**src/rtl/pin_io_bank_if.sv**
```systemverilog
// ---------------------------------------------------------------
// pin_io_bank_if: core/pad signal bundle for one pin_io_bank; Rev 1.0
// ---------------------------------------------------------------
`default_nettype none

interface pin_io_bank_if #(
  parameter int NUMPINS = 32
);

  logic [NUMPINS-1:0] pad_in;
  logic [NUMPINS-1:0] pad_out;
  logic [NUMPINS-1:0] pad_oe;
  logic [NUMPINS-1:0] pin_out;
  logic [NUMPINS-1:0] pin_dir;
  logic [NUMPINS-1:0] filt_en;
  logic [NUMPINS-1:0] pin_in;
  logic [NUMPINS-1:0] rise;
  logic [NUMPINS-1:0] fall;
  logic [NUMPINS-1:0] chg_flag;
  logic [NUMPINS-1:0] chg_clr;

  modport master (
    output pad_in, pin_out, pin_dir, filt_en, chg_clr,
    input  pad_out, pad_oe, pin_in, rise, fall, chg_flag
  );

  modport slave (
    input  pad_in, pin_out, pin_dir, filt_en, chg_clr,
    output pad_out, pad_oe, pin_in, rise, fall, chg_flag
  );

endinterface

`default_nettype wire

```
**src/rtl/pin_io_bank.sv**
```systemverilog
// ---------------------------------------------------------------
// pin_io_bank: pad synchroniser, glitch filter, loopback mux, edge/change flags
// Rev 1.0
// ---------------------------------------------------------------
`default_nettype none

module pin_io_bank #(
  parameter int                 NUMPINS     = 32,
  parameter int                 SYNC_STAGES = 2,
  parameter int                 FILTER_BITS = 4,
  parameter logic [NUMPINS-1:0] INIT        = {NUMPINS{1'b0}}
) (
  input  wire logic     clk_cog,
  input  wire logic     res,
  pin_io_bank_if.slave  io
);

  localparam int                     MAX      = (1 << FILTER_BITS) - 1;
  localparam logic [FILTER_BITS-1:0] CNT_LAST = FILTER_BITS'(MAX - 1);

  generate
    if (SYNC_STAGES < 2) begin : g_bad_sync_stages
      $error("pin_io_bank: SYNC_STAGES must be at least 2");
    end
  endgenerate

  logic [NUMPINS-1:0]     sync_q [SYNC_STAGES];
  logic [NUMPINS-1:0]     sync_d [SYNC_STAGES];
  logic [NUMPINS-1:0]     stable_q, stable_d;
  logic [NUMPINS-1:0]     hist_q, hist_d;
  logic [NUMPINS-1:0]     chg_flag_q, chg_flag_d;
  logic [FILTER_BITS-1:0] cnt_q [NUMPINS];
  logic [FILTER_BITS-1:0] cnt_d [NUMPINS];
  logic [NUMPINS-1:0]     sync_last;
  logic [NUMPINS-1:0]     rise_w, fall_w;

  assign io.pad_out = io.pin_out;
  assign io.pad_oe  = io.pin_dir;
  assign io.pin_in  = (io.pin_dir & io.pin_out) | (~io.pin_dir & stable_q);

  assign sync_last = sync_q[SYNC_STAGES-1];
  assign rise_w    = stable_q & ~hist_q;
  assign fall_w    = ~stable_q & hist_q;

  assign io.rise     = rise_w;
  assign io.fall     = fall_w;
  assign io.chg_flag = chg_flag_q;

  always_comb begin
    sync_d[0] = io.pad_in;
    for (int s = 1; s < SYNC_STAGES; s++) begin
      sync_d[s] = sync_q[s-1];
    end
  end

  // Counter only ever advances while the pin disagrees; any agreeing sample or
  // a disabled filter drops it back to zero, so it cannot wrap.
  always_comb begin
    stable_d = stable_q;
    for (int p = 0; p < NUMPINS; p++) begin
      cnt_d[p] = '0;
      if (!io.filt_en[p]) begin
        stable_d[p] = sync_last[p];
      end else if (sync_last[p] != stable_q[p]) begin
        if (cnt_q[p] == CNT_LAST) begin
          stable_d[p] = sync_last[p];
        end else begin
          cnt_d[p] = cnt_q[p] + 1'b1;
        end
      end
    end
  end

  always_comb begin
    hist_d     = stable_q;
    chg_flag_d = (chg_flag_q & ~io.chg_clr) | rise_w | fall_w;
  end

  always_ff @(posedge clk_cog or posedge res) begin
    if (res) begin
      for (int s = 0; s < SYNC_STAGES; s++) begin
        sync_q[s] <= INIT;
      end
      stable_q   <= INIT;
      hist_q     <= INIT;
      chg_flag_q <= '0;
      for (int p = 0; p < NUMPINS; p++) begin
        cnt_q[p] <= '0;
      end
    end else begin
      for (int s = 0; s < SYNC_STAGES; s++) begin
        sync_q[s] <= sync_d[s];
      end
      stable_q   <= stable_d;
      hist_q     <= hist_d;
      chg_flag_q <= chg_flag_d;
      for (int p = 0; p < NUMPINS; p++) begin
        cnt_q[p] <= cnt_d[p];
      end
    end
  end

endmodule

`default_nettype wire

```
**src/flat_wrapper.sv**
```systemverilog
// flat-port wrapper written by rule: the top's interface ports become plain ports
module pin_io_bank_flat 
#(
  parameter int                 NUMPINS     = 32,
  parameter int                 SYNC_STAGES = 2,
  parameter int                 FILTER_BITS = 4,
  parameter logic [NUMPINS-1:0] INIT        = {NUMPINS{1'b0}}
)
  (clk_cog, res, io_pad_in, io_pin_out, io_pin_dir, io_filt_en, io_chg_clr, io_pad_out, io_pad_oe, io_pin_in, io_rise, io_fall, io_chg_flag);
  pin_io_bank_if #(.NUMPINS(NUMPINS)) io_i ();
  input  wire logic clk_cog;
  input  wire logic res;
  input wire logic [$bits(io_i.pad_in)-1:0] io_pad_in;
  input wire logic [$bits(io_i.pin_out)-1:0] io_pin_out;
  input wire logic [$bits(io_i.pin_dir)-1:0] io_pin_dir;
  input wire logic [$bits(io_i.filt_en)-1:0] io_filt_en;
  input wire logic [$bits(io_i.chg_clr)-1:0] io_chg_clr;
  output wire logic [$bits(io_i.pad_out)-1:0] io_pad_out;
  output wire logic [$bits(io_i.pad_oe)-1:0] io_pad_oe;
  output wire logic [$bits(io_i.pin_in)-1:0] io_pin_in;
  output wire logic [$bits(io_i.rise)-1:0] io_rise;
  output wire logic [$bits(io_i.fall)-1:0] io_fall;
  output wire logic [$bits(io_i.chg_flag)-1:0] io_chg_flag;
  assign io_i.pad_in = io_pad_in;
  assign io_i.pin_out = io_pin_out;
  assign io_i.pin_dir = io_pin_dir;
  assign io_i.filt_en = io_filt_en;
  assign io_i.chg_clr = io_chg_clr;
  assign io_pad_out = io_i.pad_out;
  assign io_pad_oe = io_i.pad_oe;
  assign io_pin_in = io_i.pin_in;
  assign io_rise = io_i.rise;
  assign io_fall = io_i.fall;
  assign io_chg_flag = io_i.chg_flag;
  pin_io_bank #(.NUMPINS(NUMPINS), .SYNC_STAGES(SYNC_STAGES), .FILTER_BITS(FILTER_BITS), .INIT(INIT)) u_core (.clk_cog(clk_cog), .res(res), .io(io_i));
endmodule
```
**config.mk**
```make
export PLATFORM = ihp-sg13g2
export DESIGN_NAME = pin_io_bank_flat
export DESIGN_NICKNAME = d
export VERILOG_FILES = /design/src/rtl/pin_io_bank_if.sv /design/src/rtl/pin_io_bank.sv /design/src/flat_wrapper.sv
export SDC_FILE = /design/constraint.sdc
export NUM_CORES = 1
export LEC_CHECK = 0
export ABC_CLOCK_PERIOD_IN_PS = 6600
export BUFFER_PORTS_ARGS = -buffer_cell sg13g2_buf_2
export CAP_MARGIN = 25
export CORE_UTILIZATION = 50
export CTS_CLUSTER_SIZE = 5
export DETAILED_ROUTE_END_ITERATION = 16
export PLACE_DENSITY = 0.86
export SYNTH_ARGS = -nofsm -noshare
export SYNTH_HDL_FRONTEND = slang
export SYNTH_SLANG_ARGS = --single-unit
```
**constraint.sdc**
```tcl
create_clock -name clk_cog -period 6.6 [get_ports clk_cog]
set_input_delay 0.99 -clock clk_cog [delete_from_list [all_inputs] [get_ports clk_cog]]
set_output_delay 0.99 -clock clk_cog [all_outputs]
set_load 0.005 [all_outputs]
```
=== Word level (Yosys, flattened, before mapping) ===
Cells that the tools add are included.

* Add/sub/neg operators: 32
* Equal/unequal tests: 128
* Muxes and demuxes: 192
* Bitwise gates (word level): 12
* Reduce and logical (&&, ||, !) cells: 32

{| class="wikitable"
|+ Operators by type and width
! operator !! number
|-
| $mux 4 || 96
|-
| $and 32x32->32 || 5
|-
| $add 4x1->4 const B || 32
|-
| $eq 4x4->1 const B || 32
|-
| $ne 2x1->1 const B || 64
|-
| $not 32->32 || 4
|-
| $mux 1 || 96
|-
| $or 32x32->32 || 3
|-
| $reduce_and 2->1 || 32
|-
| $ne 1x1->1 || 32
|}

* Register bits after elaboration: 288
* Input port bits: 162
* Output and inout port bits: 192
* Logic and storage cells: 464

=== Depth between registers and ports, before layout ===
Gate-level depths: netlist of run 1.

* Word-level depth: 4
* Mapped depth: 3
* Mapped depth without buffers: 3

=== Worst setup path after synthesis of run 1 ===
Ideal clock, no wire load.

* Kind: input to output
* From: in io_pin_dir[0]
* To: out io_pin_in[0]
* Data arrival time: 1.149 ns
* Required time: 5.610 ns
* Path slack: 4.461 ns
* Stages: 1
* Path buffers: 0
* Path through: mux2_2

* Word-level cells in the longest chain between the ends: 3
* Elaborated cells between the ends (all ways): 4
* Classes of those cells: bitwise: 4

{| class="wikitable"
|+ Ends and longest elaborated chain
! item !! line !! text
|-
| start: declaration || flat_wrapper.sv:15 || <nowiki>input wire logic [$bits(io_i.pin_dir)-1:0] io_pin_dir;</nowiki>
|-
| $not 32->32 || pin_io_bank.sv:39 || <nowiki>assign io.pin_in = (io.pin_dir & io.pin_out) | (~io.pin_dir & stable_q);</nowiki>
|-
| $and 32x32->32 || pin_io_bank.sv:39 ||
|-
| $or 32x32->32 (*) || pin_io_bank.sv:39 ||
|-
| end: declaration || flat_wrapper.sv:20 || <nowiki>output wire logic [$bits(io_i.pin_in)-1:0] io_pin_in;</nowiki>
|}

Every way passes the cells marked *; elsewhere a longest branch is shown, timed or not.

=== Final worst setup path of run 1 ===
* From: in io_pin_dir[2]
* To: out io_pin_in[2]

The elaborated chain is that of the path after synthesis.

==> results of run 1 <==
critical path, delay by kind of cell:
kind / cells / cell delay (ps)
mux: 1 / 180
buf+inv: 2 / 150
state kept, by name (all words and copies together) (netlist names):
signal	flops
u_core.hist_d	32
u_core.sync_last	32
u_core.sync_d	32
u_core.io.chg_flag	32
u_core.cnt_q	128
u_core.hist_q	32
synthesized netlist by cell type, drive strengths merged:
library cell	number	area share [%]
nand3	32	1.3
buf	64	2.1
dfrbpq	288	63
and2	128	5.2
a221oi	32	2.1
nand2b	64	2.6
nand2	32	1.0
mux2	64	5.7
a21oi	32	1.3
xor2	32	2.1
nor2b	160	7.0
or3	32	1.8
inv	33	0.80
xnor2	64	4.1
layout make-up:
| type | instances | area share, % |
|---|---|---|
| Clock inverter | 1 | 0.0249 |
| Multi-Input combinational cell | 672 | 26.3 |
| Inverter | 33 | 0.616 |
| Sequential cell | 288 | 48.4 |
| Clock buffer | 81 | 12.5 |
| Timing Repair Buffer | 399 | 12.1 |
power by group through the flow:
| stage | clock (W) | combinational [W] | sequential [W] |
|---|---|---|---|
| finish | 0.00241 | 0.000308 | 0.00253 |
| global route | 0.00251 | 0.000336 | 0.00254 |
| CTS | 0.00242 | 0.000312 | 0.00253 |
| detailed placement | 0 | 0.000308 | 0.00255 |
| global placement | 0 | 0.000298 | 0.00254 |
| floorplan | 0 | 0.000165 | 0.00257 |
worst paths after layout:
kind	endpoint	slack (ps)	depth (start not counted)
max in group asynchronous	u_core.cnt_q[39]$_DFF_PP0_	4330	8
worst min-delay path	u_core.sync_last[6]$_DFF_PP0_	170	0
worst min register to register	u_core.sync_last[6]$_DFF_PP0_	170	0
min in group asynchronous	u_core.io.chg_flag[15]$_DFF_PP0_	920	2
worst max-delay path	io_pin_in[2]	4280	3
worst max register to register	u_core.cnt_q[32]$_DFF_PP0_	5640	3
logic make-up after synthesis:
| group | Yosys count | synth area share, % |
|---|---|---|
| and+or+nand+nor | 448 | 18.9 |
| DFF | 288 | 62.9 |
| buffers and inverters | 97 | 2.87 |
| xor gates and xnor gates | 96 | 6.21 |
| AOI/OAI and AO/OA | 64 | 3.37 |
| muxes | 64 | 5.70 |
routing by layer:
layer	track usage, %	up-vias	share of wire (%)
Metal2	22.2	3771	56
Metal5	0	-	0
Metal4	0.0143	0	0.54
Metal1	-	4496	-
Metal3	12.9	55	43
per-stage QoR:
step	setup slack (ps)	instance area (um2)
after floorplan	543	22400
after global placement	3970	25500
after detailed placement	3910	25500
after CTS	4280	29200
after global routing	4180	29200
final	4280	29200
placed cells by master, fill, tap and decap left out:
cell               n
sg13g2_and2_2      4
sg13g2_nor2b_1   128
sg13g2_dfrbpq_1  288
sg13g2_inv_2       1
sg13g2_or3_1      32
sg13g2_a21oi_1    32
sg13g2_xnor2_1    64
sg13g2_nor2b_2    32
sg13g2_mux2_2     64
sg13g2_buf_16     80
sg13g2_a221oi_1   32
sg13g2_buf_2     353
sg13g2_nand3_1    32
sg13g2_nand2_1    32
sg13g2_inv_1      33
sg13g2_buf_1      46
sg13g2_and2_1    124
sg13g2_buf_8       1
sg13g2_xor2_1     32
sg13g2_nand2b_1   64
==> results.txt, run 1 <==
* Post-Route Setup TNS: 0 ps
- Wire length of the first global-routing pass: 62600 um
- Data on the critical path arrives at its endpoint at 1330 ps.
- In this run, post-CTS repair resized a total of 0 instances.
- Clock tree synthesis found a total of 288 sinks.
- Sequential cells were found to cover 62.9% of the synthesized design area.
- Worst clock skew: 18.5 ps
- Cells fill 66.4% of the core in the end.
- Maximum net fanout on the critical path: 2
* Multi-input gate area in the final layout: 7670 um2
* Worst slew margin: 86.9%
- Entering global routing, the biggest net connects 17 pins.
- Sequential cells account for 48.3% of the total power.
- In this run the vertical extent of the chip is 247 um.
- Detail Placement HPWL: 29800 um
- In this run the most critical hold path is launched from u_core.sync_d[6]$_DFF_PP0_.
- Distinct cell type count after synthesis: 16
* DIE AREA: 60900 um2
- Library cell used as clock root buffer: sg13g2_buf_8
- Clock insertion delay at the later pin of the skew report: 390 ps
- The congestion estimate from routability-driven global placement came to 0.605.
* Startpoint class of the critical path: primary input
* Antenna diode instance count: 0
- The path class of the tightest hold or removal check is register to register.
* Slew at the pin with the worst max-slew slack: 327 ps
- # Post-CTS Setup Buffers: 0
- Number of buffers inserted for hold repair after clock tree synthesis: 0
- Initial core utilization: 51.1%
- Synthesis produced 1057 cells.
- The first detailed-routing pass took 4 iterations.
- The tool flagged a number of max-cap violations equal to 0.
* Post-synthesis cell area: 22400 um2
* Clock-pin slew on the worst setup and hold paths: 20 ps
- The checks that failed: max-fanout violations.
* Net count after synthesis: 1219
* Number of max-fanout violations in the final report: 1
* Share of layout cells above drive strength 1: 36.3%
- At the worst endpoint, the required time is 5610 ps.
* Port Buf Inserts: 353
- Result of the run: finished, violations left
- Yosys Warn Count: 1
* Leakage: 1200 nW
- Pint: 0.00442 W
* Cell row count: 55
- Aggregate global-route resource usage: 8.55%
* Total placed cells including tap cells: 1392
* Core area: 43900 um2
- The largest single stage delay on the critical path is 180 ps.
- X dimension of the die: 247 um
- Dividing the detail-routed wire length by the instance count gives 26.9 um.
- Relative to the synthesized area, the layout overhead comes to 30.0%.
- Fill cells in the final layout number 1894.
* Vias in the first global route: 8928
- The final-report hold violation count is 0.
- Setup violations remaining at the end of the flow were counted as 0.
* Final routed DRC violation total: 0
- Amount of wire on Metal3 after detailed routing: 17100 um
* Clock power share: 45.9%
* Vias post-DR: 8322
* Total wirelength of the detailed-routed design: 39700 um
- The max-slew violation total from the final report came to 0.
- Endpoint kind of the worst setup timing path: primary output
- Power share of the combinational group: 5.9%
- Summed over all nets, wire length on Metal4 after detailed routing comes to 214 um.
- Time the final worst path needs with I/O delays and setup: 2320 ps
* Antenna violation net count after detailed routing: 0
- Summing internal, switching and leakage power gives 0.00525 W.
- The sequential cells in the finished layout cover a total of 14100 um2.
- CTS buffer count: 75
* Crit path max-delay cell type: sg13g2_mux2_2
* CP most frequent cell: sg13g2_buf_2
- Number of violations reported at the end of detailed-routing iteration 0: 380
* Net total in the final layout: 1631
- Category of the critical setup timing path: primary input to primary output
* Power density normalized to cell area: 180 nW/um2
- In this run switching power makes up 15.7% of total power.
- Post-route insts no fill: 1474
* Worst hold slack after final layout: 174 ps
- RSZ-0062 raised after global routing: false
* Peak VDD IR: 3.09 mV
* Maximum clock frequency: 432 MHz
* Total congestion overflow: 0
- Number of tap cells added at floorplan: 0
- In the final routing, the length of wire on Metal2 measures 22400 um.
- Walking the worst path, the cells encountered are buf_2 -> mux2_2 -> buf_2.
* Via-per-instance ratio: 5.65
* Launch instance of the worst register-to-register path: u_core.hist_d[23]$_DFFE_PP0P_
* #FFs+latches synth: 288
- Avg Cell Area, Syn: 21.2 um2
* Crit path from: io_pin_dir[2]
- CTS built an H-tree with a depth of 4.
* Fin crit share: 35.1%
- Initial antenna violation count: 0
* Ports placed on the boundary: 354
- Psw: 0.000826 W
* Clock tree buffer depth: 3
* TritonCTS clock tree: done
(Power assumes the default switching activity.)
==> run 2: changes to the inputs <==
--- a/config.mk
+++ b/config.mk
@@ -5,7 +5,7 @@
 export SDC_FILE = /design/constraint.sdc
 export NUM_CORES = 1
 export LEC_CHECK = 0
-export ABC_CLOCK_PERIOD_IN_PS = 6600
+export ABC_CLOCK_PERIOD_IN_PS = 2400
 export BUFFER_PORTS_ARGS = -buffer_cell sg13g2_buf_2
 export CAP_MARGIN = 25
 export CORE_UTILIZATION = 50
==> constraint.sdc (replaced) <==
create_clock -name clk_cog -period 2.4 [get_ports clk_cog]
set_input_delay 0.36 -clock clk_cog [delete_from_list [all_inputs] [get_ports clk_cog]]
set_output_delay 0.36 -clock clk_cog [all_outputs]
set_load 0.005 [all_outputs]
==> run 2 against run 1 <==
The run still ends with max-fanout violations unresolved. Clock skew decreased by 15 ps. Largest cell class unchanged. Final cell count increased by 0.34%. Sequential share of layout area decreased by 0.10 points. Sequential power increased to 2.8 times the previous value. Register-to-register slack got worse by 4200 ps. Via count increased by 2.9%.
==> results.txt, run 2 (same netlist as run 1, synthesis figures left out) <==
- In this run the static leakage power is 1210 nW.
- Number of search-and-repair iterations in the first detailed-routing pass: 5
- Power density normalized to cell area: 495 nW/um2
- Maximum clock frequency: 771 MHz
* Cell depth of the worst setup path: 2
- Post-Route Setup TNS: 0 ps
- The final reports fail on max-fanout violations.
* Clock tree buffer depth: 3
* Hold Violations, Final: 0
- The cell family contributing the most delay on the critical path is flip-flops.
* Worst hold path stage count: 1
- The number of antenna diodes in the final layout is 0.
- Total wirelength of the detailed-routed design: 42300 um
* RSZ-0062 raised after global routing: false
- Ports placed on the boundary: 354
* Net total in the final layout: 1636
- The max-slew violation total from the final report was 0.
* Slew at the pin with the worst max-slew slack: 317 ps
- Setup violations remaining at the end of the flow were counted as 0.
- Core area: 43900 um2
- Number of violations reported at the end of detailed-routing iteration 0: 400
* Worst path arrival time: 940 ps
- TritonCTS clock tree: done
* Initial antenna violation count: 0
* Maximum number of pins on one net before global-route repair: 17
- The die covers 60900 um2.
* Startpoint class of the critical path: register
- The tree built by TritonCTS fans out to 288 sinks.
- u_core.cnt_q holds more flip-flops than any other register.
- The design draws 0.0145 W.
- Final routed DRC violation total: 0
- The library cell used most frequently in the layout, excluding fill and tap cells, is sg13g2_buf_2.
- Measured in cells, the most critical reg-to-reg path has a length of 3.
- Crit path max-delay cell type: sg13g2_dfrbpq_1
- Amount of wire on Metal3 after detailed routing: 17100 um
* # Post-CTS Setup Buffers: 0
- Maximum single-stage delay on the critical path: 250 ps
- Across every metal layer, demand over resource in global routing totals 9.02%.
* CTS buffer count: 75
- X dimension of the die: 247 um
* Via-per-instance ratio: 5.79
- The number of buffers and inverters on the critical path is 1.
* Length of routed wiring on Metal2: 24600 um
- For this floorplan the total number of well-tap instances is 0.
- Number of buffers inserted for hold repair after clock tree synthesis: 0
* Metal4 wirelength from detailed routing: 673 um
- Wire length of the first global-routing pass: 64700 um
- Number of max-fanout violations in the final report: 1
- Max-cap violation count: 0
- Routability-driven placement congestion ratio: 0.598
* Result of the run: finished, violations left
* Cell row count: 55
- The placed instances occupy a cell area of 25600 um2.
- Total non-filler cell area in the finished layout: 29200 um2
* Clock insertion delay at the later pin of the skew report: 380 ps
- Relative to the synthesized area, the layout overhead comes to 30.3%.
* Initial core utilization: 51.1%
* Endpoint kind of the worst setup timing path: primary output
* Vias post-DR: 8562
* CTS resizes: 0
* Clock-pin slew on the worst setup and hold paths: 20 ps
- In the layout the commonest cells are 355 x sg13g2_buf_2, 288 x sg13g2_dfrbpq_1, 128 x sg13g2_nor2b_1, 124 x sg13g2_and2_1, 80 x sg13g2_buf_16.
- DR WL/cell: 28.6 um
* Worst slew margin: 87.4%
* Share of layout cells above drive strength 1: 36.4%
* Detail Placement HPWL: 31200 um
- Buffers placed on the I/O ports in this run total 353.
* Antenna violation net count after detailed routing: 0
* Vertical die dimension: 247 um
- The H-tree was split into 4 levels.
* Category of the critical setup timing path: register to primary output
* Type of the most critical hold path: primary input to register
- The via count of the first global-routing pass is 8887.
- For this run the aggregate overflow at the end of global routing stands at 0.
- Worst clock skew: 3.47 ps
- Time the final worst path needs with I/O delays and setup: 1300 ps
* Largest register FFs: 128
- Crit-path cells: mux2_2 -> buf_2
- Library cell used as clock root buffer: sg13g2_buf_8
* Peak VDD IR: 5.99 mV
* Fin crit share: 54.1%
- Along the worst path, the maximum fanout reaches 7.
- Required time at the endpoint of the critical path: 2040 ps
==> run 2: worst register-to-register path: stages, from the launching register on <==
cell and delay, ps:
sg13g2_dfrbpq_1 220, sg13g2_nand2b_1 130, sg13g2_a221oi_1 310, sg13g2_nor2b_1 160
==> run 2: area by class of cell <==
| class | instances | area, um2 |
|---|---|---|
| Fill cell | 1834 | 14700 |
| Clock buffer | 81 | 3650 |
| Sequential cell | 288 | 14100 |
| Timing Repair Buffer | 404 | 3590 |
| Clock inverter | 1 | 7.26 |
| Inverter | 33 | 185 |
| Multi-Input combinational cell | 672 | 7670 |
==> run 2: metal layers <==
metal | part of all wire, % | track usage [%] | vias to the layer above
Metal2 | 58 | 24.2 | 3946
Metal5 | 0 | 0 | -
Metal3 | 40 | 12.9 | 115
Metal4 | 1.6 | 0.243 | 0
Metal1 | - | - | 4501
==> run 2: path summary, 6_finish.rpt <==
path / startpoint / end / slack, ps
hold / removal: io_pad_in[13] / u_core.sync_d[13]$_DFF_PP0_ / 70
min in group asynchronous: res / u_core.io.chg_flag[15]$_DFF_PP0_ / 240
setup / recovery: u_core.hist_d[11]$_DFFE_PP0P_ / io_pin_in[11] / 1100
max in group asynchronous: res / u_core.sync_d[24]$_DFF_PP0_ / 1470
hold reg to reg: u_core.sync_d[11]$_DFF_PP0_ / u_core.sync_last[11]$_DFF_PP0_ / 190
setup reg to reg: u_core.hist_d[28]$_DFFE_PP0P_ / u_core.cnt_q[12]$_DFF_PP0_ / 1450
==> run 2: stage by stage <==
stage	hold slack (ps)	setup WS [ps]	cells	utilization (%)
final	66.9	1100	1479	66.5
after detailed placement	184	1060	1397	58.2
after CTS	28.5	1040	1479	66.5
after global placement	184	1080	1397	58.2
after global routing	14.6	999	1479	66.5
after floorplan	184	574	1057	-
==> run 2: report_power, final <==
part / switching, W / internal, W
Clock: 0.00177 / 0.00485
Sequential: 0.000177 / 0.00679
Combinational: 0.000350 / 0.000512
==> run 3: changes to the inputs <==
--- a/config.mk
+++ b/config.mk
@@ -5,10 +5,11 @@
 export SDC_FILE = /design/constraint.sdc
 export NUM_CORES = 1
 export LEC_CHECK = 0
-export ABC_CLOCK_PERIOD_IN_PS = 2400
+export ABC_AREA = 1
+export ABC_CLOCK_PERIOD_IN_PS = 1100
 export BUFFER_PORTS_ARGS = -buffer_cell sg13g2_buf_2
 export CAP_MARGIN = 25
-export CORE_UTILIZATION = 50
+export CORE_UTILIZATION = 48
 export CTS_CLUSTER_SIZE = 5
 export DETAILED_ROUTE_END_ITERATION = 16
 export PLACE_DENSITY = 0.86
==> constraint.sdc (replaced) <==
create_clock -name clk_cog -period 1.1 [get_ports clk_cog]
set_input_delay 0.165 -clock clk_cog [delete_from_list [all_inputs] [get_ports clk_cog]]
set_output_delay 0.165 -clock clk_cog [all_outputs]
set_load 0.005 [all_outputs]
==> run 3 against run 2 <==
The run still ends with max-fanout violations unresolved. Count of clock-buffer cells in the layout unchanged. Synthesized cell count increased by 27%. Hold slack got worse by 43 ps. Non-clock buffer count increased by 96. Final area increased by 7.3%. First-iteration DRC count increased by 45%. Clock power increased by 120%.
==> results.txt, run 3 <==
* Share of synthesized area occupied by flip-flops and latches: 61.0%
* Power density normalized to cell area: 1010 nW/um2
- Ports placed on the boundary: 354
- DR WL/cell: 25.4 um
- Share of Yosys cell area claimed by the top area cell type: 61.0%
- Relative area change from synthesis to final layout: 35.5%
- Worst path arrival time: 890 ps
* Final routed DRC violation total: 0
* Violated checks: max-fanout violations
* Number of violations reported at the end of detailed-routing iteration 0: 580
- The worst-case IR drop observed on VDD is 12.2 mV.
- The register with the most flip-flops in the layout has 128 of them.
* Avg Cell Area, Syn: 17.2 um2
- Final core utilization: 66.5%
- The count of buffers added on input and output ports is 353.
* #FFs+latches synth: 288
* Net total in the final layout: 2013
- Number of cells produced by synthesis: 1345
- Distinct cell type count after synthesis: 20
- The H-tree was split into 4 levels.
- Setup Viol. Count Final: 0
* Aggregate global-route resource usage: 9.30%
- Register cell area after layout: 14200 um2
- The routed design could run at a clock period as short as 1050 ps.
* Slack of the worst reg-to-reg path: 290 ps
- Share of layout cells above drive strength 1: 30.8%
- Kind of cell adding the most delay to the critical path: flip-flops
* Vertical die dimension: 255 um
- STA classifies the critical path endpoint as a primary output.
* Slew at the pin with the worst max-slew slack: 240 ps
- Required time at the endpoint of the critical path: 940 ps
- The initialized floorplan defines 57 standard-cell rows.
- The tightest min-delay check is of the primary input to register type.
- Clock-pin slew on the worst setup and hold paths: 20 ps
* Post-synthesis cell area: 23100 um2
- Number of search-and-repair iterations in the first detailed-routing pass: 4
- After synthesis, the most frequently instantiated cells are 288 x sg13g2_dfrbpq_1, 243 x sg13g2_nor2_1, 228 x sg13g2_nand2_1, 142 x sg13g2_inv_1, 71 x sg13g2_nand3_1.
* Core area: 47200 um2
- Count of filler cells inserted in the layout: 1963
* Hold Violations, Final: 0
- Library cell used as clock root buffer: sg13g2_buf_8
- Category of the critical setup timing path: register to primary output
- Fin crit share: 95.5%
* Initial core utilization: 49.0%
* DIE AREA: 64800 um2
- Total power draw: 0.0318 W
- Yosys Warn Count: 1
* Via-per-instance ratio: 5.50
* Net count after synthesis: 1507
- Among all cell types in the netlist, the one instantiated most often is sg13g2_dfrbpq_1.
* Total non-filler cell area in the finished layout: 31300 um2
* Worst clock skew: 4.40 ps
- STA classifies the critical path startpoint as a register.
- For this block, the via count after detailed routing is 10204.
- Wire length of the first global-routing pass: 72000 um
- Clock Sink Count: 288
* Detail Placement HPWL: 32500 um
- Ranked by total cell area, the synthesized netlist is headed by sg13g2_dfrbpq_1 61%, sg13g2_nor2_1 7.6%, sg13g2_nand2_1 7.2%.
* Vias in the first global route: 10251
* Final count of pins violating max slew: 0
* Cell taking the most area after synthesis: sg13g2_dfrbpq_1
- Initial antenna violation count: 0
- Based on the critical path, the design can be clocked at up to 952 MHz.
- Leakage: 1310 nW
- The multi-input combinational cells in the finished layout cover a total of 7430 um2.
* Routability-driven placement congestion ratio: 0.593
* Maximum number of pins on one net before global-route repair: 17
* Total congestion overflow: 0
- The later pin in the worst-skew pair is clocked with a latency of 380 ps.
- Traced cell by cell, the critical path runs through inv_2 -> o21ai_1 -> buf_2.
- The slowest stage of the critical path is the sg13g2_dfrbpq_1 cell.
- X dimension of the die: 255 um
- CTS buffer count: 75
- Antenna diode instance count: 0
- Placed Area: 26100 um2
* Most common cell after layout, fill and taps aside: sg13g2_buf_2
- Number of max-fanout violations in the final report: 1
- The critical path contains buffers and inverters numbering 2 combined.
- Clock tree buffer depth: 3
- Antenna violation net count after detailed routing: 0
* Number of tap cells added at floorplan: 0
- Measured against its own limit, the worst slew margin works out to 90.4%.
- Maximum net fanout on the critical path: 4
- Maximum single-stage delay on the critical path: 220 ps
- In the layout the commonest cells are 369 x sg13g2_buf_2, 263 x sg13g2_dfrbpq_1, 236 x sg13g2_nor2_1, 218 x sg13g2_nand2_1, 121 x sg13g2_inv_1.
- TritonCTS clock tree: done
* Total wirelength of the detailed-routed design: 47100 um
- Biggest register: u_core.cnt_q
- The flow ran to the end, but the final reports show violations.
- Max-cap violation count: 0
* Predominant post-synthesis flop cell: sg13g2_dfrbpq_1
==> run 3: cell count changes in the layout (fill, tap and decap cells not counted), moves of 32 or more <==
cell,before,now
sg13g2_nand2_2,0,42
sg13g2_inv_1,32,121
sg13g2_and2_1,124,0
sg13g2_nor2b_2,32,0
sg13g2_nor2b_1,128,23
sg13g2_or3_1,32,0
sg13g2_nand2_1,32,218
sg13g2_dlygate4sd3_1,0,87
sg13g2_mux2_2,64,0
sg13g2_a221oi_1,32,0
sg13g2_nor2_1,0,236
sg13g2_nand3_1,32,71
sg13g2_o21ai_1,0,35
==> run 3: path summary, 6_finish.rpt <==
check,cells after the start,startpoint,endpoint
hold / removal,3,io_filt_en[10],u_core.cnt_q[86]$_DFF_PP0_
setup / recovery,3,u_core.hist_d[1]$_DFFE_PP0P_,io_pin_in[1]
min in group asynchronous,3,res,u_core.hist_q[18]$_DFF_PP0_
max in group asynchronous,5,res,u_core.cnt_q[58]$_DFF_PP0_
hold reg to reg,0,u_core.sync_d[31]$_DFF_PP0_,u_core.sync_last[31]$_DFF_PP0_
setup reg to reg,3,u_core.hist_d[29]$_DFFE_PP0P_,u_core.cnt_q[9]$_DFF_PP0_
==> run 3: worst min-delay path: cells and delay by family <==
family	cells	cell delay [ps]
buf+inv	1	70
simple gates	2	130
==> run 3: area by class of cell <==
| class | instances | area share, % |
|---|---|---|
| Timing Repair Buffer | 500 | 16.5 |
| Sequential cell | 288 | 45.2 |
| Clock inverter | 1 | 0.0232 |
| Inverter | 154 | 2.94 |
| Clock buffer | 81 | 11.7 |
| Multi-Input combinational cell | 832 | 23.7 |
==> run 3: cells by family after synthesis <==
kind of cell / Yosys count / share of synthesized area (%)
buffers and inverters: 225 / 7.15
DFF: 288 / 61.0
and+or+nand+nor: 701 / 24.6
AOI/OAI and AO/OA: 42 / 1.65
xor gates and xnor gates: 89 / 5.59
==> run 3: what timing repair did <==
action,in CTS,in global routing
setup buffers,0,2
pin swaps,1,2
hold buffers,85,2
cloned,0,0
setup endpoints to repair,4,76
endpoints found under the hold margin,164,2
resized for setup,4,58
==> run 3: metal layers <==
layer / wire length (um) / track usage (%) / vias to the layer above
Metal1: - / - / 5340
Metal3: 17100 / 12.0 / 221
Metal4: 1290 / 0.0735 / 0
Metal2: 28700 / 26.7 / 4643
Metal5: 0 / 0 / -
==> run 3: where the power goes <==
| group | switching, W | internal, W |
|---|---|---|
| registers | 0.000372 | 0.0149 |
| logic | 0.000947 | 0.00103 |
| clock network | 0.00395 | 0.0106 |
| total | 0.00527 | 0.0265 |
==> run 3: through the flow <==
step	cells	hold slack [ps]	setup TNS (ps)	setup WS [ps]
2_1_floorplan	1345	184	0	99.4
3_3_place_gp	1683	184	0	217
3_5_place_dp	1685	184	0	145
4_1_cts	1852	0.625	0	2.46
5_1_grt	1856	1.90	-35.6	-25.9
6_report	1856	23.5	0	49.1
